### config.mk
export PLATFORM = ihp-sg13g2
export DESIGN_NAME = ball_hit_demux
export DESIGN_NICKNAME = d
export VERILOG_FILES = /design/src/rtl/ball_hit_demux.sv
export SDC_FILE = /design/constraint.sdc
export NUM_CORES = 1
export LEC_CHECK = 0
export BUFFER_PORTS_ARGS = -buffer_cell sg13g2_buf_2
export CAP_MARGIN = 20
export CORE_MARGIN = 22
export CORE_UTILIZATION = 28
export CTS_CLUSTER_SIZE = 6
export DETAILED_ROUTE_END_ITERATION = 7
export PLACE_DENSITY = 0.47
export SLEW_MARGIN = 15
export SYNTH_ARGS = -nofsm -noshare
export SYNTH_HDL_FRONTEND = slang
export SYNTH_SLANG_ARGS = --single-unit
export TNS_END_PERCENT = 5
### constraint.sdc
create_clock -name clk -period 1.2 [get_ports clk]
set_clock_uncertainty 0.2 [all_clocks]
set_input_delay 0.06 -clock clk [delete_from_list [all_inputs] [get_ports clk]]
set_output_delay 0.06 -clock clk [all_outputs]
set_load 0.05 [all_outputs]
### src/rtl/ball_hit_demux.sv
// Per-pixel collision resolver: maps shot/player collisions back to the owning ball
// (priority big ball 1 > big ball 2 > huge ball) and reports at start of frame.
module ball_hit_demux #(
  parameter int CNT_W = 8
) (
  input  logic             clk,
  input  logic             resetN,
  input  logic             startOfFrame,
  input  logic             hugeBallRequest,
  input  logic             bigBall1Request,
  input  logic             bigBall2Request,
  input  logic             shotRequest,
  input  logic             playerRequest,
  output logic             shotClear,
  output logic             hugeBallHit,
  output logic             bigBall1Hit,
  output logic             bigBall2Hit,
  output logic             playerHit,
  output logic [CNT_W-1:0] hitCount
);

  typedef enum logic [0:0] {
    COLLECT = 1'b0,
    LOCKED  = 1'b1
  } state_t;

  localparam logic [CNT_W-1:0] CNT_MAX = {CNT_W{1'b1}};

  // One-hot owner, bit order {huge, big2, big1}; same priority as the draw merger
  function automatic logic [2:0] owner_decode(input logic big1, input logic big2,
                                              input logic huge);
    if (big1) begin
      owner_decode = 3'b001;
    end else if (big2) begin
      owner_decode = 3'b010;
    end else if (huge) begin
      owner_decode = 3'b100;
    end else begin
      owner_decode = 3'b000;
    end
  endfunction

  state_t     state_r;
  state_t     state_nxt_s;
  logic [2:0] owner_s;
  logic       shot_col_s;
  logic       player_col_s;
  logic       take_shot_s;
  logic [2:0] owner_flag_r;
  logic [2:0] owner_flag_nxt_s;
  logic       player_flag_r;
  logic       player_flag_nxt_s;

  assign owner_s      = owner_decode(bigBall1Request, bigBall2Request, hugeBallRequest);
  assign shot_col_s   = shotRequest && (owner_s != 3'b000);
  assign player_col_s = playerRequest &&
                        (hugeBallRequest || bigBall1Request || bigBall2Request);

  // State register
  always_ff @(posedge clk or negedge resetN) begin
    if (!resetN) begin
      state_r <= COLLECT;
    end else begin
      state_r <= state_nxt_s;
    end
  end

  // Next-state logic; a report returns to COLLECT unless the same cycle takes a hit
  always_comb begin
    state_nxt_s = state_r;
    case (state_r)
      COLLECT: begin
        if (take_shot_s) begin
          state_nxt_s = LOCKED;
        end else begin
          state_nxt_s = COLLECT;
        end
      end
      LOCKED: begin
        if (take_shot_s) begin
          state_nxt_s = LOCKED;
        end else if (startOfFrame) begin
          state_nxt_s = COLLECT;
        end else begin
          state_nxt_s = LOCKED;
        end
      end
      default: state_nxt_s = COLLECT;
    endcase
  end

  // Output/flag logic; startOfFrame opens a fresh frame so a coincident shot is accepted
  always_comb begin
    take_shot_s       = 1'b0;
    owner_flag_nxt_s  = owner_flag_r;
    player_flag_nxt_s = player_flag_r;
    if (startOfFrame) begin
      take_shot_s = shot_col_s;
    end else if (state_r == COLLECT) begin
      take_shot_s = shot_col_s;
    end else begin
      take_shot_s = 1'b0;
    end
    if (take_shot_s) begin
      owner_flag_nxt_s = owner_s;
    end else if (startOfFrame) begin
      owner_flag_nxt_s = 3'b000;
    end else begin
      owner_flag_nxt_s = owner_flag_r;
    end
    if (startOfFrame) begin
      player_flag_nxt_s = player_col_s;
    end else begin
      player_flag_nxt_s = player_flag_r || player_col_s;
    end
  end

  // Flags and registered report outputs
  always_ff @(posedge clk or negedge resetN) begin
    if (!resetN) begin
      owner_flag_r  <= 3'b000;
      player_flag_r <= 1'b0;
      shotClear     <= 1'b0;
      bigBall1Hit   <= 1'b0;
      bigBall2Hit   <= 1'b0;
      hugeBallHit   <= 1'b0;
      playerHit     <= 1'b0;
      hitCount      <= {CNT_W{1'b0}};
    end else begin
      owner_flag_r  <= owner_flag_nxt_s;
      player_flag_r <= player_flag_nxt_s;
      shotClear     <= take_shot_s;
      bigBall1Hit   <= startOfFrame && owner_flag_r[0];
      bigBall2Hit   <= startOfFrame && owner_flag_r[1];
      hugeBallHit   <= startOfFrame && owner_flag_r[2];
      playerHit     <= startOfFrame && player_flag_r;
      if (startOfFrame && (owner_flag_r != 3'b000) && (hitCount != CNT_MAX)) begin
        hitCount <= hitCount + CNT_W'(1);
      end else begin
        hitCount <= hitCount;
      end
    end
  end

endmodule

### Yosys cells after proc, flatten, opt, wreduce, memory -nomap -nowiden

Cells that the tools add are included.

* $add $sub $neg: 1
* equality and inequality tests: 1
* muxes and demuxes: 12
* bitwise gates (word level): 1
* reductions and logical operators: 14

Operators with widths (number)
* 2-to-1 mux 3 bit: 5
* adder 8 x 1 -> 8 bit, second input constant: 1
* logical AND 1 bit: 8
* inequality test 8 bit, second input constant: 1
* 2-to-1 mux 1 bit: 6
* nonzero test 3 bit: 2
* logical OR 1 bit: 3
* case mux 1 bit (2 select lines): 1
* nonzero test 2 bit: 1
* NOT 1 bit: 1

* register bits after elaboration: 18
* input bits: 8
* output and inout bits: 13
* word-level logic and storage cells: 38

### Depth between registers and ports, before layout

Gate-level depths: netlist of run 1.

* depth in word-level cells: 9
* mapped depth: 4

### Worst setup path before layout of run 1

OpenSTA, ideal clock, no wires.

* path kind: register -> register
* start: reg hitCount[0]
* end: reg hitCount[5]
* arrival time: 936 ps
* required time: 875 ps
* path slack: -61 ps
* stages on the path, launching flop included: 4
* buffers on the path: 0
* path through: dfrbpq_1 -> nand3_1 -> nor4_2 -> mux2_2

* longest elaborated chain between the ends: 2

RTL lines
* start, declared: RTL line 19 `output logic [CNT_W-1:0] hitCount`
* start signal, assigned: RTL line 128 `hitCount <= {CNT_W{1'b0}};`
* start signal, assigned: RTL line 138 `hitCount <= hitCount + CNT_W'(1);`
* start signal, assigned: RTL line 140 `hitCount <= hitCount;`
* parallel branches: the longest is 2 deep, another holds adder 8 x 1 -> 8 bit

Parallel ways; which one is timed is not known.
A chain may end at the register's enable or synchronous reset.

### Final worst setup path of run 1

* start: in bigBall1Request
* end: reg owner_flag_r[0]

* longest elaborated chain between the ends: 6

RTL lines
* start, declared: RTL line 10 `input logic bigBall1Request,`
* 2-to-1 mux 3 bit *: RTL line 32 `if (big1) begin`
* nonzero test 3 bit *: RTL line 55 `assign shot_col_s = shotRequest && (owner_s != 3'b000);`
* logical AND 1 bit *: RTL line 55
* 2-to-1 mux 1 bit: RTL line 99 `end else if (state_r == COLLECT) begin`
* 2-to-1 mux 1 bit *: RTL line 97 `if (startOfFrame) begin`
* via take_shot_s: RTL line 48 `logic take_shot_s;`
* 2-to-1 mux 3 bit or nonzero test 2 bit (tied branches)
* end signal, assigned: RTL line 130 `owner_flag_r <= owner_flag_nxt_s;`
* end, declared: RTL line 49 `logic [2:0] owner_flag_r;`

Mark *: on every way through the listed nets, which the timed path passes. The rest lies on a longest branch.

==> key figures, run 1 <==
Layout
  – Layout area overhead: 33.90%
  – N_diodes: 0
  – Nets@finish: 118
  – Largest Register: hitCount
  – Number of flip-flops under the largest register name: 8
  – Final core utilization: 39.08%
  – Largest regs: hitCount x8, owner_flag_r x3
  – Fraction of layout cells with a size suffix above 1: 33.33%

Synth
  – Syn nets: 77
  – Post-Syn Area: 1392 µm²
  – Synthesized instance count: 69
  – Yosys top cell area share: 63.36%
  – Yosys warnings: 1
  – Mean Syn Cell Area: 20.17 µm²
  – Biggest area consumer among synthesized cells: dfrbpq_1
  – Synth unique cells: 19
  – Sequential area share after synthesis: between 60 and 70%
  – #FFs+latches synth: 18
  – Synth area leaders: dfrbpq_1, nand2_1, mux2_1

Floorplanning
  – Die Height: 114.5 µm
  – Core area: 4768 µm²
  – Top Ports: 21
  – FP Rows: 18
  – Tap Count: 0
  – Die Wd: 114.5 µm
  – Die area: about 13000 µm²
  – Starting Density: 29.19%

Pwr
  – Pwr Total: 1.697 mW
  – Clock network power share: 18.3%
  – Gate power share: 21.3%
  – PwrDens: 910.6 nW/µm²
  – Max IR drop VDD: around 0.0066 V
  – P_leak: 188.6 nW
  – Sw Ratio: 25.94%
  – Fraction of power consumed by sequential logic: between 60 and 70%
  – Int Pwr: approximately 1.3 mW
  – Switching power of the nets: 0.4401 mW

Clocking
  – Clock root buffer: buf_4
  – H-tree depth: 2
  – CTS tree: done
  – Max clock buf depth: 2
  – Clock Sink Count: 18
  – Clock slew at reported path FFs: 0.04 ns
  – Worst skew pair latency: 0.19 ns
  – Total CTS buffers: 5

GRT
  – Initial antenna violation count: 0
  – Largest net degree at the start of global routing: 9
  – Tot GR Track Use: 3.077%
  – Vias in the first global route: 657
  – First-pass GRT wire length: just over 4000 µm
  – Grt ovf: 0

Timing
  – Pins Over Slew Limit: 0
  – RSZ-0062 raised after global routing: true
  – Final worst-path cycle share: 96.75%
  – FMAX: 0.8613 GHz
  – Hold_ws: about 0.016 ns
  – Max_slew headroom: 90.41%
  – Final Critical Period: 1.161 ns
  – Final setup vio count: 0
  – Max-fanout violation count: 0
  – Final hold violation count: 0
  – Slew @ Worst Pin: 0.2404 ns

Worst setup path
  – Family with the most delay on the worst path: buffers and inverters
  – Type of the worst setup path: primary input to flip-flop
  – Buffers and inverters on the worst path: 2
  – CP Capture Type: flip-flop
  – CP peak stage delay: 0.39 ns
  – Slowest CP cell: dlygate4sd3_1
  – Crit path launch type: primary input
  – CP Data Required Time: 1.07 ns
  – Worst-path maximum fanout: 4
  – Critical-path cell list: buf_2, dlygate4sd3_1, nor3_1, nand2b_1, nor2b_1, mux2_1
  – WP data arrival: 1.03 ns

Run
  – Max_cap viols: 0

Placed design
  – Final HPWL DP: 1883 µm
  – GP Congestion: 0.4919
  – I/O Buffers: 20

Run status
  – Status: complete, no violations

Drt
  – Routed length per instance: ~23 µm
  – Antenna Violating Nets Remaining: 0
  – WL final: 2500 µm
  – DRC viols: 0
  – DR vias/cell: 5.297
  – Initial DRC Count: 37
  – Via count: 588
  – Drt first pass iters: 4

Min path
  – Hold Path Class: primary input to flip-flop
## cell usage after synthesis
cell and n:
a21o_1 1, a21oi_1 1, and2_1 4, dfrbpq_1 18, inv_1 3, mux2_1 3
mux2_2 1, nand2_1 9, nand2_2 1, nand2b_1 3, nand3_1 5, nand4_1 2
nor2_1 4, nor2b_1 3, nor3_1 3, nor4_2 1, o21ai_1 3, or3_2 1
xnor2_1 3
## power groups by stage
stage               logic (mW)  registers (mW)  clock network [mW]
global placement         0.352            1.03                   0
floorplan               0.0858            1.17                   0
global route             0.395            1.04               0.343
CTS                      0.368            1.02               0.321
finish                   0.362            1.02               0.310
detailed placement       0.349            1.03                   0
## area by class of cell
cell class	count	area (µm²)
clock buffers	6	79.83
inverters	3	16.33
repair buffers	34	368.3
fillers	313	2905
flip-flops and latches	18	890.9
multi-input cells	48	497.1
clock inverters	2	10.89
## stage by stage
step	cells	TNS, ns	area, µm²	setup slack (ns)
final	111	0	1863	0.03900
after global routing	111	-0.02755	1863	-0.02755
after floorplan	69	-0.002878	1401	-0.002878
after global placement	94	0	1618	0.1131
after CTS	111	0	1856	0.02893
after detailed placement	94	0	1618	0.07901
## cell families (layout without fill, tap and decap cells)
logic type	Yosys count	after routing	share of synthesized area, %
mux	4	4	5.346
xor+xnor	3	3	3.129
simple gates	36	36	23.47
compound gates	5	5	3.520
flops	18	18	63.36
buf+inv	3	45	1.173
## final timing paths
| path | slack [ns] | endpoint | cells after the start | start |
|---|---|---|---|---|
| setup / recovery | 0.04 | owner_flag_r[0]$_DFFE_PN0P_ | 6 | bigBall1Request |
| hold / removal | 0.02 | state_r$_DFF_PN0_ | 5 | startOfFrame |
| setup reg to reg | 0.05 | owner_flag_r[2]$_DFFE_PN0P_ | 5 | state_r$_DFF_PN0_ |
| hold reg to reg | 0.09 | hugeBallHit$_DFF_PN0_ | 1 | owner_flag_r[2]$_DFFE_PN0P_ |
| max in group asynchronous | 0.29 | bigBall2Hit$_DFF_PN0_ | 3 | resetN |
| min in group asynchronous | 0.22 | hitCount[1]$_DFFE_PN0P_ | 2 | resetN |
## worst reg2reg max path: cells and delay by family (launching register included)
family,cells,stage delay (ns)
buf+inv,2,0.48
flops,1,0.17
simple gates,2,0.13
compound gates,1,0.04
## routing by layer
layer | share of wire (%) | routed length [µm] | up-vias | global-route usage [%]
Metal5 | 0 | 0 | - | 0
Metal4 | 0.92 | 23 | 0 | 0
Metal3 | 43 | 1078 | 10 | 4.695
Metal2 | 56 | 1398 | 244 | 8.058
Metal1 | - | - | 334 | -
## timing repair
| item | 4_1_cts | 5_1_grt |
|---|---|---|
| hold endpoints to repair | 13 | 0 |
| hold buffers | 9 | 0 |
| endpoints found under the setup margin | 0 | 4 |
| gates resized for setup | 0 | 3 |
| setup buffers | 0 | 0 |
## cell usage in the layout, fill, tap and decap left out
master,count
a21oi_1,1
nor2_1,4
buf_4,5
nor4_2,1
buf_2,22
nand2_2,2
nand2_1,8
dfrbpq_2,5
nand2b_1,3
nand3_1,5
or3_2,1
xnor2_1,3
and2_1,4
dfrbpq_1,13
inv_1,5
a21o_1,1
mux2_1,3
dlygate4sd3_1,9
o21ai_1,3
nor3_1,3
buf_1,4
nor2b_1,3
nand4_1,2
mux2_2,1
Note: power is estimated with default switching activity, not from simulation.
==> run 2: changes to the inputs <==
- PLACE_DENSITY: 0.47 -> not set
==> key figures, run 2 (synthesis results as in run 1) <==
Timing
  – Final worst-path cycle share: 96.00% (-0.75 points)
  – RSZ-0062 raised after global routing: false
  – Max-fanout violation count: 0 (unchanged)
  – Final setup vio count: 0 (unchanged)
  – Max_slew headroom: 89.13% (-1.3 points)
  – FMAX: 0.8681 GHz (+0.79%)
  – Slew @ Worst Pin: 0.2725 ns (+0.03209 ns)
  – Final hold violation count: 0 (unchanged)
  – Pins Over Slew Limit: 0 (unchanged)
  – Final setup TNS: 0 ns (unchanged)
  – Hold_ws: 0.009385 ns (-0.006984 ns)
  – Final Critical Period: 1.152 ns (-0.009044 ns)

Layout
  – Largest regs: hitCount x8, owner_flag_r x3
  – Most used cells in the layout excluding fill and tap cells: buf_2, dfrbpq_1, dlygate4sd3_1
  – Number of flip-flops under the largest register name: 8 (unchanged)
  – Layout fillers: 301 (-3.8%)
  – Commonest non-fill, non-tap cell in the layout: buf_2
  – Final core utilization: 39.31% (+0.23 points)
  – Final cell count without fillers: 111 (unchanged)
  – Layout area overhead: 34.68%
  – Fraction of layout cells with a size suffix above 1: 30.63% (-2.7 points)
  – Nets@finish: 118 (unchanged)
  – N_diodes: 0 (unchanged)
  – Largest Register: hitCount

Worst setup path
  – FF-to-FF setup slack: 0.08 ns (+0.03 ns)
  – CP Capture Type: flip-flop
  – WP data arrival: 1.01 ns (-0.02 ns)
  – CP Data Required Time: 1.06 ns (about the same)
  – Reg2reg start: hitCount[0]$_DFFE_PN0P_
  – Worst r2r dst: hitCount[6]$_DFFE_PN0P_
  – Worst-path maximum fanout: 3 (-1)
  – FF-to-FF path depth: 4 (-1)
  – Crit path launch type: primary input
  – Type of the worst setup path: primary input to flip-flop

Drt
  – Via count: 583 (-0.85%)
  – DR vias/cell: 5.252 (-0.85%)
  – Metal2 WL: 1192 µm (-15%)
  – Routed length per instance: 21.13 µm (-6.2%)
  – WL final: 2345 µm (-6.2%)
  – Metal4 wire length: 20 µm (-13%)
  – DRC viols: 0 (unchanged)
  – Drt first pass iters: 4 (unchanged)
  – Antenna Violating Nets Remaining: 0 (unchanged)
  – DR WL Metal3: 1132 µm (+5.0%)
  – Initial DRC Count: 40 (+8.1%)

Placed design
  – GP Congestion: 0.4993 (+1.5%)
  – I/O Buffers: 20 (unchanged)
  – Final HPWL DP: 1748 µm (-7.2%)
  – Placed cell count: 92 (-2.1%)

Floorplanning
  – Die area: 13110 µm² (unchanged)
  – Tap Count: 0 (unchanged)
  – Core area: 4768 µm² (unchanged)
  – Starting Density: 29.19% (unchanged)
  – Top Ports: 21 (unchanged)
  – FP Rows: 18 (unchanged)
  – Die Height: 114.5 µm (unchanged)
  – Die Wd: 114.5 µm (unchanged)

Run status
  – Status: complete, no violations

Clocking
  – Post-CTS Setup Inserts: 0 (unchanged)
  – Worst skew pair latency: 0.18 ns (about the same)
  – Clock Sink Count: 18 (unchanged)
  – H-tree depth: 2 (unchanged)
  – CTS tree: done
  – Clock root buffer: buf_4
  – Total CTS buffers: 5 (unchanged)
  – Max clock buf depth: 2 (unchanged)
  – Clock slew at reported path FFs: 0.04 ns (about the same)

Pwr
  – P_leak: 191.4 nW (+1.5%)
  – PwrDens: 895.1 nW/µm² (-1.7%)
  – Pwr Total: 1.678 mW (-1.1%)
  – Max IR drop VDD: 0.003642 V (-44%)

GRT
  – First-pass GRT wire length: 3607 µm (-12%)
  – Grt ovf: 0 (unchanged)
  – Tot GR Track Use: 2.686% (-0.39 points)
  – Initial antenna violation count: 0 (unchanged)
  – Vias in the first global route: 576 (-12%)
  – Largest net degree at the start of global routing: 9 (unchanged)

Run
  – Max_cap viols: 0 (unchanged)

Min path
  – WHS Endpoint: hitCount[0]$_DFFE_PN0P_
  – Hold path cells: 5 (unchanged)
  – Hold Path Class: primary input to flip-flop
  – Min-delay src: startOfFrame
## run 2: changes by cell type in the layout (fill, tap and decap cells not counted), sizes merged
cell / previous run / this run
buf: 31 / 29
dlygate4sd3: 9 / 11
## run 2: through the flow
stage / instance area, µm² / setup WS [ns]
4_1_cts: 1874 / 0.04163
5_1_grt: 1874 / 0.01137
3_5_place_dp: 1604 / 0.09502
6_report: 1874 / 0.04804
3_3_place_gp: 1604 / 0.1299
2_1_floorplan: 1401 / -0.002878
## run 2: worst max-delay path, stage by stage
cell and delay [ns]:
dlygate4sd3_1 0.34, buf_2 0.08, nand4_1 0.09, dlygate4sd3_1 0.40, o21ai_1 0.04
## run 2: where the power goes
| group | internal, mW | switching (mW) |
|---|---|---|
| clock | 0.167 | 0.132 |
| sequential | 0.961 | 0.0615 |
| combinational | 0.128 | 0.228 |
## run 2: layout make-up
type                            instances  area (µm²)  area share [%]
Clock buffer                            6       79.83           4.259
Clock inverter                          2       10.89          0.5808
Timing Repair Buffer                   34       382.8           20.43
Sequential cell                        18       890.9           47.53
Inverter                                3       16.33          0.8712
Multi-Input combinational cell         48       493.5           26.33
## run 2: timing repair
action / 4_1_cts / 5_1_grt
hold buffers: 11 / 1
endpoints found under the hold margin: 15 / 1
gates resized for setup: 0 / 0
setup endpoints to repair: 0 / 1
## run 2: worst max path at each step
stage	slack, ns	end	start	cells past startpoint
final	0.05	owner_flag_r[2]$_DFFE_PN0P_	shotRequest	5
after global routing	0.01	hitCount[6]$_DFFE_PN0P_	hitCount[0]$_DFFE_PN0P_	4
after CTS	0.04	owner_flag_r[1]$_DFFE_PN0P_	shotRequest	5
after detailed placement	0.1	hitCount[5]$_DFFE_PN0P_	hitCount[0]$_DFFE_PN0P_	3
after global placement	0.13	hitCount[5]$_DFFE_PN0P_	hitCount[0]$_DFFE_PN0P_	3
after floorplan	-0.003	hitCount[1]$_DFFE_PN0P_	hitCount[5]$_DFFE_PN0P_	4
## run 2: layer usage
metal / global-route usage [%] / share of wire [%]
Metal2: 6.575 / 51
Metal3: 4.440 / 48
Metal4: 0 / 0.85
Metal5: 0 / 0
